### config.mk
export PLATFORM = ihp-sg13g2
export DESIGN_NAME = lrf_fuse_sequencer
export DESIGN_NICKNAME = d
export VERILOG_FILES = /design/src/rtl/lrf_fuse_sequencer.sv
export SDC_FILE = /design/constraint.sdc
export NUM_CORES = 1
export LEC_CHECK = 0
export BUFFER_PORTS_ARGS = -buffer_cell sg13g2_buf_4
export CAP_MARGIN = 15
export CORE_UTILIZATION = 30
export DETAILED_ROUTE_END_ITERATION = 12
export GPL_TIMING_DRIVEN = 0
export HOLD_SLACK_MARGIN = 0.05
export PLACE_DENSITY = 0.58
export SKIP_LAST_GASP = 1
export SLEW_MARGIN = 20
export SYNTH_ARGS = -nofsm -noshare
export SYNTH_HDL_FRONTEND = slang
export SYNTH_SLANG_ARGS = --single-unit
### constraint.sdc
create_clock -name s_axis_aclk -period 3.6 [get_ports s_axis_aclk]
set_clock_uncertainty 0.05 [all_clocks]
set_input_delay 0.9 -clock s_axis_aclk [delete_from_list [all_inputs] [get_ports s_axis_aclk]]
set_output_delay 0.9 -clock s_axis_aclk [all_outputs]
set_load 0.1 [all_outputs]
### src/rtl/lrf_fuse_sequencer.sv
// lrf_fuse_sequencer
//   Control-plane sequencer for the LRF multi-frame fusion datapath. Owns the
//   AXI-Stream handshake, generates the datapath step enable, tracks the beat
//   and frame position inside a fusion group, drives the running-average
//   buffer opcodes and carries a {valid,last} token alongside the datapath so
//   only the fused output frame is marked valid. Each group end drains the
//   pipeline (FLUSH) before new input is accepted.
//
// Ports
//   s_axis_aclk / s_axis_areset : clock, async active-high reset
//   s_axis_tvalid/tready/tlast  : input stream handshake (tlast is checked only)
//   m_axis_tready/tvalid/tlast  : fused output stream handshake
//   step                        : datapath advance enable (combinational)
//   beat_idx, frame_idx         : position of the current input beat
//   first_frame                 : frame_idx == 0
//   avg_load, avg_sub           : running-average buffer opcodes
//   tlast_err                   : sticky upstream framing mismatch
//   busy                        : sequencer not idle
module lrf_fuse_sequencer #(
  parameter int PIXELS_PER_BEAT  = 16,
  parameter int IMAGE_DIM        = 512,
  parameter int N_FUSE_COUNT     = 4,
  parameter int PIPELINE_DELAY   = 21,
  localparam int BEATS_PER_IMAGE = IMAGE_DIM*IMAGE_DIM/PIXELS_PER_BEAT,
  localparam int NB              = $clog2(BEATS_PER_IMAGE)
) (
  input  logic                    s_axis_aclk,
  input  logic                    s_axis_areset,
  input  logic                    s_axis_tvalid,
  output logic                    s_axis_tready,
  input  logic                    s_axis_tlast,
  input  logic                    m_axis_tready,
  output logic                    m_axis_tvalid,
  output logic                    m_axis_tlast,
  output logic                    step,
  output logic [NB-1:0]           beat_idx,
  output logic [N_FUSE_COUNT-1:0] frame_idx,
  output logic                    first_frame,
  output logic                    avg_load,
  output logic                    avg_sub,
  output logic                    tlast_err,
  output logic                    busy
);

  localparam int FUSE_COUNT = 1 << N_FUSE_COUNT;
  localparam int FW         = $clog2(PIPELINE_DELAY + 1);
  localparam logic [NB-1:0]           LAST_BEAT  = NB'(BEATS_PER_IMAGE - 1);
  localparam logic [N_FUSE_COUNT-1:0] LAST_FRAME = N_FUSE_COUNT'(FUSE_COUNT - 1);
  localparam logic [FW-1:0]           FLUSH_LAST = FW'(PIPELINE_DELAY - 1);

  typedef enum logic [1:0] {IDLE, RUN, FLUSH} state_t;

  typedef struct packed {
    logic v;
    logic l;
  } tok_t;

  state_t                   r_state, w_state_nxt;
  logic [NB-1:0]            r_beat;
  logic [N_FUSE_COUNT-1:0]  r_frame;
  logic                     r_avg_load, r_avg_sub, r_tlast_err;
  logic [FW-1:0]            r_flush_cnt;
  tok_t [PIPELINE_DELAY-1:0] r_pipe;

  logic w_accept, w_beat_wrap, w_frame_last;
  tok_t w_head;

  assign w_beat_wrap  = (r_beat == LAST_BEAT);
  assign w_frame_last = (r_frame == LAST_FRAME);

  // Handshake, step and next state. In FLUSH the datapath keeps stepping on
  // downstream ready alone so the last fused beats drain out.
  always_comb begin
    s_axis_tready = 1'b0;
    step          = 1'b0;
    w_accept      = 1'b0;
    w_state_nxt   = r_state;
    w_head        = '0;
    case (r_state)
      IDLE, RUN: begin
        s_axis_tready = m_axis_tready;
        step          = s_axis_tvalid & m_axis_tready;
        w_accept      = step;
        if (w_accept)
          w_state_nxt = (w_beat_wrap && w_frame_last) ? FLUSH : RUN;
      end
      FLUSH: begin
        step = m_axis_tready;
        if (step && r_flush_cnt == FLUSH_LAST)
          w_state_nxt = IDLE;
      end
      default: w_state_nxt = IDLE;
    endcase
    // Only beats of the last group frame produce a fused output; FLUSH shifts zeros.
    w_head.v = w_accept & w_frame_last;
    w_head.l = w_accept & w_frame_last & w_beat_wrap;
  end

  always_ff @(posedge s_axis_aclk or posedge s_axis_areset) begin
    if (s_axis_areset) begin
      r_state     <= IDLE;
      r_beat      <= '0;
      r_frame     <= '0;
      r_avg_load  <= 1'b1;
      r_avg_sub   <= 1'b1;
      r_tlast_err <= 1'b0;
      r_flush_cnt <= '0;
      r_pipe      <= '0;
    end else begin
      r_state <= w_state_nxt;
      if (w_accept) begin
        if (s_axis_tlast != w_beat_wrap)
          r_tlast_err <= 1'b1;
        if (w_beat_wrap) begin
          r_beat     <= '0;
          r_frame    <= w_frame_last ? '0 : r_frame + 1'b1;
          r_avg_load <= 1'b0;
          r_avg_sub  <= ~r_avg_sub;
        end else begin
          r_beat <= r_beat + 1'b1;
        end
      end
      if (r_state == FLUSH && step)
        r_flush_cnt <= (r_flush_cnt == FLUSH_LAST) ? '0 : r_flush_cnt + 1'b1;
      // Token pipe moves in lockstep with the datapath; no step means hold.
      if (step) begin
        r_pipe[0] <= w_head;
        for (int i = 1; i < PIPELINE_DELAY; i++)
          r_pipe[i] <= r_pipe[i-1];
      end
    end
  end

  assign m_axis_tvalid = r_pipe[PIPELINE_DELAY-1].v;
  assign m_axis_tlast  = r_pipe[PIPELINE_DELAY-1].l;
  assign beat_idx      = r_beat;
  assign frame_idx     = r_frame;
  assign first_frame   = (r_frame == '0);
  assign avg_load      = r_avg_load;
  assign avg_sub       = r_avg_sub;
  assign tlast_err     = r_tlast_err;
  assign busy          = (r_state != IDLE);

endmodule

Word level (Yosys, flattened, before mapping)
Index checks and enable logic that the tools add are counted.
- register bits after elaboration: 70
- output and inout bits: 27
- logic and storage cells: 84
- add/sub/neg operators: 3
- equal/unequal tests: 8
- mux-type cells: 10
- bitwise gates (word level): 4
- reductions and logical operators: 10
- operators by type and width (cell ; count):
    $add 14x1->14 const B ; 1
    $eq 14x14->1 const B ; 1
    $mux 14 ; 1
    $mux 2 ; 3
    $reduce_and 2->1 ; 3
    $add 5x1->5 const B ; 1
    $eq 5x5->1 const B ; 1
    $mux 5 ; 1
    $add 4x1->4 const B ; 1
    $eq 4x4->1 const B ; 1
    $logic_not 4->1 ; 1
    $mux 4 ; 1
    $ne 2x2->1 const B ; 2
    $pmux 2 s2 ; 1
    $and 1x1->1 ; 3
    $logic_and 1x1->1 ; 3
    $eq 2x1->1 const B ; 1
    $eq 2x2->1 const B ; 1
    $logic_not 2->1 ; 1
    $mux 1 ; 2
    $pmux 1 s2 ; 1
    $reduce_bool 2->1 ; 1
    $reduce_or 2->1 ; 1
    $ne 1x1->1 ; 1
    $not 1->1 ; 1

Longest topological paths before layout
Gate-level depths: netlist of the first run.
- depth after elaboration: 5
- mapped depth: 8
- mapped depth without buffers: 4

Worst setup path after synthesis of the first run
OpenSTA, ideal clock, no wires.
- path type: register to output
- start: reg r_frame[0] (netlist: frame_idx[0])
- end: out first_frame
- data arrival time: 1.778 ns
- required time: 2.650 ns
- path slack: 0.872 ns
- stages on the path, launching flop included: 2
- path buffers: 0
- path through: dfrbpq_1 -> nor4_1
- longest elaborated chain between the ends: 1
- ends and longest elaborated chain (item ; RTL line ; source):
    start: declaration ; 60 ; logic [N_FUSE_COUNT-1:0] r_frame;
    start signal: assignment ; 116 ; r_frame <= w_frame_last ? '0 : r_frame + 1'b1;
    $logic_not 4->1 ; 138 ; assign first_frame = (r_frame == '0);
    end: declaration ; 38 ; output logic first_frame,
No other way between the ends.

Final worst setup path of the first run
- start: in m_axis_tready
- end: out step
- longest elaborated chain between the ends: 2
- ends and longest elaborated chain (item ; RTL line ; source):
    start: declaration ; 32 ; input logic m_axis_tready,
    $and 1x1->1 ; 82 ; step = s_axis_tvalid & m_axis_tready;
    $pmux 1 s2 (*) ; 79 ; case (r_state)
    end: declaration ; 35 ; output logic step,
Every way passes the cells marked *; elsewhere a longest branch is shown, timed or not.

==> out/results.ini, run 1 <==
[route]
drt_iter0_markers=85
drtAntennaViolNets=0
drt-metal2-wl_um=3950
routed_via_density=5.85
drt_pass1_iterations=4
routed_wl_um=7280
via_count=1672
wire_per_inst_um=25.4
metal4_wirelength_um=4
dr_wl_metal3_um=3320
drc_errors=0

[setup_path]
critPathArrivalTime_ps=1840
start_kind=input port
r2r_start=r_state[1]$_DFFE_PP0P_
r2r_setup_slack_ps=1670
worstReg2RegEnd=r_pipe[6]$_DFFE_PP0P_
crit_start=m_axis_tready
reg2regPathDepth=11
worst_setup_path_end_kind=output port
worstPathRequired_ps=2650
path_class=in2out
cp_max_fo=8
crit_path_end=step

[final_layout]
fillers=1019
layout-drive-gt1-share=0.203
multi_input_area_sq_um=1630
final_nets=283
antenna_cells=0
syn_to_final_growth_pct=19.8
seq_area_sq_um=3430

[global_route]
grt_max_degree=17
grt.overflow.total=0
antenna_found_initial=0
first_global_vias=1908
grt_first_pass_wirelength_um=11800
grt_usage=0.0385

[die]
die_area_sq_um=27700
die_h_um=167
io_pins=32
taps=0
die_w_um=167
fp.coreArea_sq_um=16800
start_util=0.308
fp-row-count=34

[place]
dp_slack_ps=785
port_buffers=31
hpwl_um=5310
gp_congestion=0.480

[synth]
synth_ff_type=dfrbpq_1
synthTopCellsByArea=dfrbpq_1 (66%), mux2_1 (14%), xnor2_1 (4.8%)
syn_area_per_cell_sq_um=24.7
synth_cell_type_count=26
yosys.area.top_type=dfrbpq_1
ys_top_cells_by_count=dfrbpq_1 (70), mux2_1 (40), xnor2_1 (17), nand2_1 (12), inv_1 (8)
ys_seq_area_frac=0.660
ys_ff_latch=70
yosysTopAreaCellShare=0.660
syn_inst=210
yosysWarningCount=1
syn_nets=215
yosysMostFrequentCell=dfrbpq_1
synth_area_sq_um=5190

[power_and_ir_drop]
clkPwrFrac=0.290
leakage_nw=706
switching_power_mw=0.396
ir_drop_mv=3.24
comb_power_share=0.117
sw_frac_of_total=0.207
pwr-share-seq=0.593
p_int_mw=1.52
p_per_area_nw_per_um2=308

[sta]
final_hold_viol_count=0
finalCritPeriodShare=0.774
rsz0062_at_grt=false
maxSlewHeadroom=0.880
finalWorstSetupSlack_ps=812
final.min_clock_period_ps=2790
worstMarginPinSlew_ps=300
slew_violations=0
max_freq_mhz=359
setup_viol=0
drv_fanout=1
setup_tns_ps=0

[clocking]
ctsRootBufferMaster=buf_4
htree_levels=4
cts_tree=built
clockBufferDepth=2
clk_latency_ps=330
cts_made_buffers=17
cts_resized=0
hold_buffers=0
clkSlewWorstSetupHoldPaths_ps=30
cts.sinks=70
cts_setup_buffers=0

[min_path]
hold_class=reg2reg

[status]
violations=fanout limit
status=finished with violations

[flow_run]
cap_violations=0

## layer usage
| layer | vias up | track usage | part of all wire |
|---|---|---|---|
| Metal5 | - | 0 | 0 |
| Metal4 | 0 | 0 | 0.00055 |
| Metal3 | 2 | 0.0632 | 0.46 |
| Metal2 | 747 | 0.0943 | 0.54 |
| Metal1 | 923 | - | - |
## flip-flops by register name, indices dropped and copies added (netlist names)
name and cells:
beat_idx 14, tlast_err 1, avg_load 1, r_pipe 40, frame_idx 4, m_axis_tvalid 1, r_state 2, r_flush_cnt 5
m_axis_tlast 1, avg_sub 1
## worst max-delay path, stage by stage
cell and delay, ps:
buf_4 80, nand3b_1 90, buf_4 100, buf_1 160, and2_1 110, buf_2 110, inv_2 50, buf_2 90
buf_4 170
## worst min-delay path by stage
| stage | startpoint | endpoint | cells past startpoint |
|---|---|---|---|
| CTS | tlast_err$_DFFE_PP0P_ | tlast_err$_DFFE_PP0P_ | 2 |
| global route | avg_sub$_DFFE_PP1P_ | avg_sub$_DFFE_PP1P_ | 1 |
| detailed placement | r_pipe[0]$_DFFE_PP0P_ | r_pipe[0]$_DFFE_PP0P_ | 2 |
| floorplan | avg_sub$_DFFE_PP1P_ | avg_sub$_DFFE_PP1P_ | 1 |
| global placement | avg_sub$_DFFE_PP1P_ | avg_sub$_DFFE_PP1P_ | 1 |
| finish | tlast_err$_DFFE_PP0P_ | tlast_err$_DFFE_PP0P_ | 2 |
## through the flow
step,std cells,cell area (sq um),util,power (mW),hold slack (ps)
after detailed placement,259,5770,0.343,1.38,230
after floorplan,210,5190,-,1.31,210
after CTS,286,6220,0.369,1.93,236
after global placement,241,5640,0.335,1.37,224
final,286,6220,0.369,1.92,231
after global routing,286,6220,0.369,1.98,254
## cell families after synthesis
family | Yosys count | synth area share
mux | 40 | 0.140
xor+xnor | 23 | 0.0643
compound gates | 9 | 0.0185
buf+inv | 16 | 0.0252
simple gates | 52 | 0.0919
flops | 70 | 0.660
## power groups by stage
stage | Clock (mW) | Sequential (mW) | Combinational, mW
final | 0.556 | 1.14 | 0.225
after global routing | 0.605 | 1.14 | 0.234
after CTS | 0.566 | 1.14 | 0.227
after detailed placement | 0 | 1.15 | 0.227
after global placement | 0 | 1.15 | 0.222
after floorplan | 0 | 1.25 | 0.0570
## cell usage in the layout, fill, tap and decap left out, drive strengths merged, types with 5 or more instances in the layout
cell | netlist | routed
buf | 7 | 73
dfrbpq | 70 | 70
inv | 9 | 19
mux2 | 40 | 40
nand2 | 13 | 13
nand3 | 7 | 7
nand4 | 5 | 5
nor2 | 6 | 6
nor3 | 5 | 5
nor4 | 5 | 5
xnor2 | 17 | 17
xor2 | 6 | 6
## final cells by class
cell class,instances,share of cell area
sequential,70,0.551
multi-input combinational,124,0.263
timing repair buffer,49,0.0933
clock buffer,17,0.0630
buffer,7,0.0128
clock inverter,10,0.00875
inverter,9,0.00817
(Power assumes the default switching activity.)
==> inputs of run 2 (changes only) <==
--- a/config.mk
+++ b/config.mk
@@ -11,7 +11,7 @@
 export DETAILED_ROUTE_END_ITERATION = 12
 export GPL_TIMING_DRIVEN = 0
 export HOLD_SLACK_MARGIN = 0.05
-export PLACE_DENSITY = 0.58
+export PLACE_DENSITY = 0.6
 export SKIP_LAST_GASP = 1
 export SLEW_MARGIN = 20
 export SYNTH_ARGS = -nofsm -noshare
==> constraint.sdc (replaced) <==
create_clock -name s_axis_aclk -period 2.25 [get_ports s_axis_aclk]
set_clock_uncertainty 0.05 [all_clocks]
set_input_delay 0.5625 -clock s_axis_aclk [delete_from_list [all_inputs] [get_ports s_axis_aclk]]
set_output_delay 0.5625 -clock s_axis_aclk [all_outputs]
set_load 0.1 [all_outputs]
==> out/results.ini, run 2 (same netlist as run 1, synthesis figures left out) <==
[min_path]
hold_depth=1  ; -1
hp-start=avg_sub$_DFFE_PP1P_
min_to=avg_sub$_DFFE_PP1P_
hold_class=reg2reg

[sta]
finalWorstSetupSlack_ps=109  ; -704 ps
worstMarginPinSlew_ps=270  ; -30.4 ps
slew_violations=0  ; unchanged
hold_ws_ps=228  ; -2.95 ps
rsz0062_at_grt=false
setup_viol=0  ; unchanged
max_freq_mhz=467
final.min_clock_period_ps=2140
final_hold_viol_count=0  ; unchanged
finalCritPeriodShare=0.952
drv_fanout=1  ; unchanged
maxSlewHeadroom=0.892  ; +0.0121

[die]
die_area_sq_um=27700  ; unchanged
fp.coreArea_sq_um=16800  ; unchanged
start_util=0.308  ; unchanged
fp-row-count=34  ; unchanged
taps=0  ; unchanged
io_pins=32  ; unchanged
die_h_um=167  ; unchanged
die_w_um=167  ; unchanged

[global_route]
antenna_found_initial=0  ; unchanged
grt_first_pass_wirelength_um=12000  ; +1.7%
grt_max_degree=17  ; unchanged
grt_usage=0.0386  ; about the same
first_global_vias=1957  ; +2.6%
grt.overflow.total=0  ; unchanged

[route]
drtAntennaViolNets=0  ; unchanged
drt-metal2-wl_um=3740  ; -5.5%
via_count=1720  ; +2.9%
top_layer=Metal4
drc_errors=0  ; unchanged
routed_wl_um=7310  ; +0.44%
dr_wl_metal3_um=3540  ; +6.7%
metal4_wirelength_um=33  ; +730%
routed_via_density=6.01  ; +2.9%
drt_iter0_markers=51  ; -40%
drt_pass1_iterations=4  ; unchanged
wire_per_inst_um=25.6  ; +0.44%

[setup_path]
r2r_setup_slack_ps=400  ; -1270 ps
worstReg2RegEnd=r_pipe[7]$_DFFE_PP0P_
cp_max_fo=8  ; unchanged
path_class=in2out
worst_setup_path_end_kind=output port
r2r_start=r_state[1]$_DFFE_PP0P_
critPathArrivalTime_ps=1530  ; -310 ps
start_kind=input port
reg2regPathDepth=11  ; unchanged
worstPathRequired_ps=1640  ; -1010 ps

[place]
dp.cells=259  ; unchanged
hpwl_um=5270  ; -0.81%
port_buffers=31  ; unchanged
gp_congestion=0.496  ; +3.2%
dp_slack_ps=-149  ; -934 ps

[final_layout]
layout_commonest_cell=dfrbpq_1
fillers=1011  ; -0.79%
antenna_cells=0  ; unchanged
final_cell_mix=dfrbpq_1 (70), mux2_1 (40), buf_4 (35)
layout-drive-gt1-share=0.213  ; +0.0105
final_nets=283  ; unchanged
fin_cells=286  ; unchanged
top_register=r_pipe
syn_to_final_growth_pct=20.3
largest_reg_flops=40  ; unchanged

[clocking]
htree_levels=4  ; unchanged
clk_latency_ps=330  ; about the same
cts_tree=built
cts.sinks=70  ; unchanged
clkSlewWorstSetupHoldPaths_ps=30  ; about the same
cts_setup_buffers=0  ; unchanged
clockBufferDepth=2  ; unchanged
cts_made_buffers=17  ; unchanged
ctsRootBufferMaster=buf_4

[power_and_ir_drop]
sw_frac_of_total=0.207  ; about the same
comb_power_share=0.118  ; about the same
pwr-share-seq=0.593  ; about the same
switching_power_mw=0.635  ; +60%
ir_drop_mv=12.0  ; +270%
p_per_area_nw_per_um2=491  ; +59%
clkPwrFrac=0.289  ; about the same
total_power_mw=3.07  ; +60%
p_int_mw=2.43  ; +60%
leakage_nw=707  ; +0.18%

[status]
status=finished with violations
violations=fanout limit

[flow_run]
cap_violations=0  ; unchanged

-- run 2: area by class of cell --
| cell class | count | area [sq um] | area share |
|---|---|---|---|
| inverters | 9 | 50.8 | 0.00813 |
| plain buffers | 7 | 79.8 | 0.0128 |
| repair buffers | 49 | 599 | 0.0958 |
| clock buffers | 17 | 392 | 0.0627 |
| flip-flops and latches | 70 | 3430 | 0.549 |
| multi-input cells | 124 | 1640 | 0.263 |
| clock inverters | 10 | 54.4 | 0.00871 |
-- run 2: power groups by stage --
stage	registers, mW	clock network, mW	logic (mW)
after floorplan	2.01	0	0.0911
after global placement	1.84	0	0.353
after detailed placement	1.84	0	0.362
after CTS	1.82	0.905	0.363
after global routing	1.83	0.963	0.377
final	1.82	0.888	0.361
-- run 2: worst max-delay path: stages --
cell and delay (ps):
buf_4 80, nand3b_1 80, buf_4 90, buf_2 120
and2_1 90, buf_2 110, inv_2 50, buf_2 100
buf_4 140, buf_8 120
-- run 2: per-layer routing --
| layer | up-vias | global-route usage |
|---|---|---|
| Metal1 | 929 | - |
| Metal2 | 782 | 0.0889 |
| Metal3 | 9 | 0.0674 |
| Metal4 | 0 | 0 |
| Metal5 | - | 0 |
-- run 2: per-stage QoR --
stage | util | area (sq um) | TNS [ps]
after floorplan | - | 5200 | 0
after global routing | 0.371 | 6250 | 0
after global placement | 0.336 | 5650 | -20780
after detailed placement | 0.343 | 5780 | -412
after CTS | 0.371 | 6240 | 0
final | 0.371 | 6250 | 0
-- run 2: timing repair --
item	4_1_cts	5_1_grt
resized for setup	2	2
setup endpoints to repair	1	1
hold buffers	0	0
-- run 2: worst max-delay path by stage --
| stage | startpoint | endpoint | cells after the start |
|---|---|---|---|
| finish | m_axis_tready | step | 10 |
| global route | m_axis_tready | step | 10 |
| CTS | m_axis_tready | step | 10 |
| detailed placement | m_axis_tready | step | 10 |
| global placement | s_axis_areset | beat_idx[10]$_DFFE_PP0P_ | 2 |
| floorplan | s_axis_areset | avg_load$_DFFE_PP1P_ | 1 |
==> inputs of run 3 (changes only) <==
--- a/config.mk
+++ b/config.mk
@@ -7,6 +7,7 @@
 export LEC_CHECK = 0
 export BUFFER_PORTS_ARGS = -buffer_cell sg13g2_buf_4
 export CAP_MARGIN = 15
+export CORE_ASPECT_RATIO = 0.5
 export CORE_UTILIZATION = 30
 export DETAILED_ROUTE_END_ITERATION = 12
 export GPL_TIMING_DRIVEN = 0
==> constraint.sdc (replaced) <==
create_clock -name s_axis_aclk -period 2.25 [get_ports s_axis_aclk]
set_clock_uncertainty 0.05 [all_clocks]
set_input_delay 0.45 -clock s_axis_aclk [delete_from_list [all_inputs] [get_ports s_axis_aclk]]
set_output_delay 0.45 -clock s_axis_aclk [all_outputs]
set_load 0.1 [all_outputs]
==> out/results.ini, run 3 (same netlist as run 1, synthesis figures left out) <==
[power_and_ir_drop]
comb_power_share=0.098  ; -0.020
ir_drop_mv=5.16  ; -57%
p_per_area_nw_per_um2=559  ; +14%
sw_frac_of_total=0.196  ; -0.0111
p_int_mw=2.96  ; +22%
clkPwrFrac=0.407  ; +0.118
switching_power_mw=0.720  ; +14%
leakage_nw=694  ; -1.9%
pwr-share-seq=0.495  ; -0.098

[route]
drtAntennaViolNets=0  ; unchanged
via_count=1736  ; +0.93%
routed_via_density=6.07  ; +0.93%
drc_errors=0  ; unchanged
drt_iter0_markers=103  ; +100%
routed_wl_um=7700  ; +5.4%
wire_per_inst_um=26.9  ; +5.4%
drt_pass1_iterations=4  ; unchanged

[clocking]
clk_latency_ps=290  ; -40 ps
ctsRootBufferMaster=buf_8
cts_made_buffers=17  ; unchanged
cts.sinks=70  ; unchanged
htree_levels=4  ; unchanged
clkSlewWorstSetupHoldPaths_ps=30  ; about the same
hold_buffers=0  ; unchanged
cts_tree=built
cts_setup_buffers=0  ; unchanged
clockBufferDepth=2  ; unchanged
cts_resized=0  ; -2

[die]
die_h_um=128  ; -23%
io_pins=32  ; unchanged
start_util=0.308  ; about the same
fp-row-count=24  ; -29%
taps=0  ; unchanged
die_w_um=221  ; +33%
die_area_sq_um=28300  ; +2.0%
fp.coreArea_sq_um=16900  ; about the same

[final_layout]
final_cell_mix=dfrbpq_1 (70), mux2_1 (40), buf_4 (34)
syn_to_final_growth_pct=26.9
layout-drive-gt1-share=0.206  ; -0.00699
top_register=r_pipe
layout_commonest_cell=dfrbpq_1
antenna_cells=0  ; unchanged
largest_reg_flops=40  ; unchanged
fillers=1000  ; -1.1%
final_util=0.391  ; +0.0199
multi_input_area_sq_um=1640  ; unchanged
final_nets=283  ; unchanged
seq_area_sq_um=3430  ; unchanged

[sta]
finalWorstSetupSlack_ps=330  ; +221 ps
setup_tns_ps=0  ; unchanged
finalCritPeriodShare=0.853  ; -0.0984
drv_fanout=1  ; unchanged
final.min_clock_period_ps=1920  ; -221 ps
rsz0062_at_grt=false
maxSlewHeadroom=0.875  ; -0.0175
worstMarginPinSlew_ps=313  ; +43.8 ps
final_hold_viol_count=0  ; unchanged
slew_violations=0  ; unchanged
setup_viol=0  ; unchanged
max_freq_mhz=521  ; +12%

[setup_path]
worst_setup_path_end_kind=flop
cp.depth=11  ; +1
start_kind=flop
crit_family=buffers and inverters
worstPathRequired_ps=2370  ; +730 ps
crit_chain=nand3b_1 -> buf_4 -> buf_1 -> and2_1 -> buf_2 -> inv_2 -> buf_4 -> buf_1 -> buf_4 -> buf_1 -> mux2_1
path_class=reg2reg
max_stage_delay_ps=220  ; +80 ps
path_buf_inv=8  ; unchanged
slowest_stage=buf_1
critPathArrivalTime_ps=2040  ; +510 ps
cp_max_fo=8  ; unchanged
reg2regPathDepth=11  ; unchanged

[min_path]
hold_depth=2  ; +1
hold_class=reg2reg

[global_route]
grt_first_pass_wirelength_um=12600  ; +4.5%
grt_max_degree=17  ; unchanged
grt.overflow.total=0  ; unchanged
antenna_found_initial=0  ; unchanged
grt_usage=0.0403  ; +0.00177
first_global_vias=1942  ; -0.77%

[place]
dp_slack_ps=53.9  ; +203 ps
gp_congestion=0.474  ; -4.4%
port_buffers=31  ; unchanged
hpwl_um=5760  ; +9.4%

[status]
violations=fanout limit
status=finished with violations

[flow_run]
cap_violations=0  ; unchanged

run 3: changes by cell type in the layout (fill, tap and decap cells not counted):
cell and delta:
buf_16 +16, buf_8 -16, buf_1 +2, buf_2 -1, buf_4 -1
run 3: layout make-up:
class	instances	share of cell area
sequential	70	0.521
multi-input combinational	124	0.250
clock buffer	17	0.114
timing repair buffer	49	0.0881
buffer	7	0.0121
clock inverter	10	0.00826
inverter	9	0.00771
run 3: worst register-to-register path: cells and delay by family, from the launching register on:
kind | cells | stage delay, ps
mux | 1 | 220
simple gates | 2 | 230
flops | 1 | 210
buf+inv | 8 | 1100
run 3: worst paths after layout:
| path | from | endpoint | slack (ps) |
|---|---|---|---|
| setup / recovery | r_state[1]$_DFFE_PP0P_ | r_pipe[5]$_DFFE_PP0P_ | 330 |
| hold / removal | r_pipe[0]$_DFFE_PP0P_ | r_pipe[0]$_DFFE_PP0P_ | 230 |
| setup reg to reg | r_state[1]$_DFFE_PP0P_ | r_pipe[5]$_DFFE_PP0P_ | 330 |
| hold reg to reg | r_pipe[0]$_DFFE_PP0P_ | r_pipe[0]$_DFFE_PP0P_ | 230 |
| max in group asynchronous | s_axis_areset | beat_idx[13]$_DFFE_PP0P_ | 1000 |
| min in group asynchronous | s_axis_areset | tlast_err$_DFFE_PP0P_ | 620 |
run 3: routing by layer:
| layer | wire [um] | share of wire | track usage | up-vias |
|---|---|---|---|---|
| Metal5 | 0 | 0 | 0 | - |
| Metal4 | 135 | 0.018 | 0 | 0 |
| Metal3 | 3260 | 0.42 | 0.0621 | 26 |
| Metal2 | 4300 | 0.56 | 0.104 | 783 |
| Metal1 | - | - | - | 927 |
run 3: power groups by stage:
stage / logic, mW / clock network [mW] / registers [mW]
after CTS: 0.367 / 1.52 / 1.82
after global routing: 0.378 / 1.58 / 1.83
after detailed placement: 0.366 / 0 / 1.84
after floorplan: 0.0911 / 0 / 2.01
after global placement: 0.354 / 0 / 1.84
final: 0.362 / 1.50 / 1.82
run 3: per-stage QoR:
step	cell area [sq um]	total power, mW	std cells	hold WS [ps]
after floorplan	5200	2.10	210	210
after global placement	5650	2.19	241	222
after detailed placement	5780	2.20	259	228
after CTS	6590	3.71	286	236
after global routing	6590	3.79	286	253
final	6590	3.68	286	233
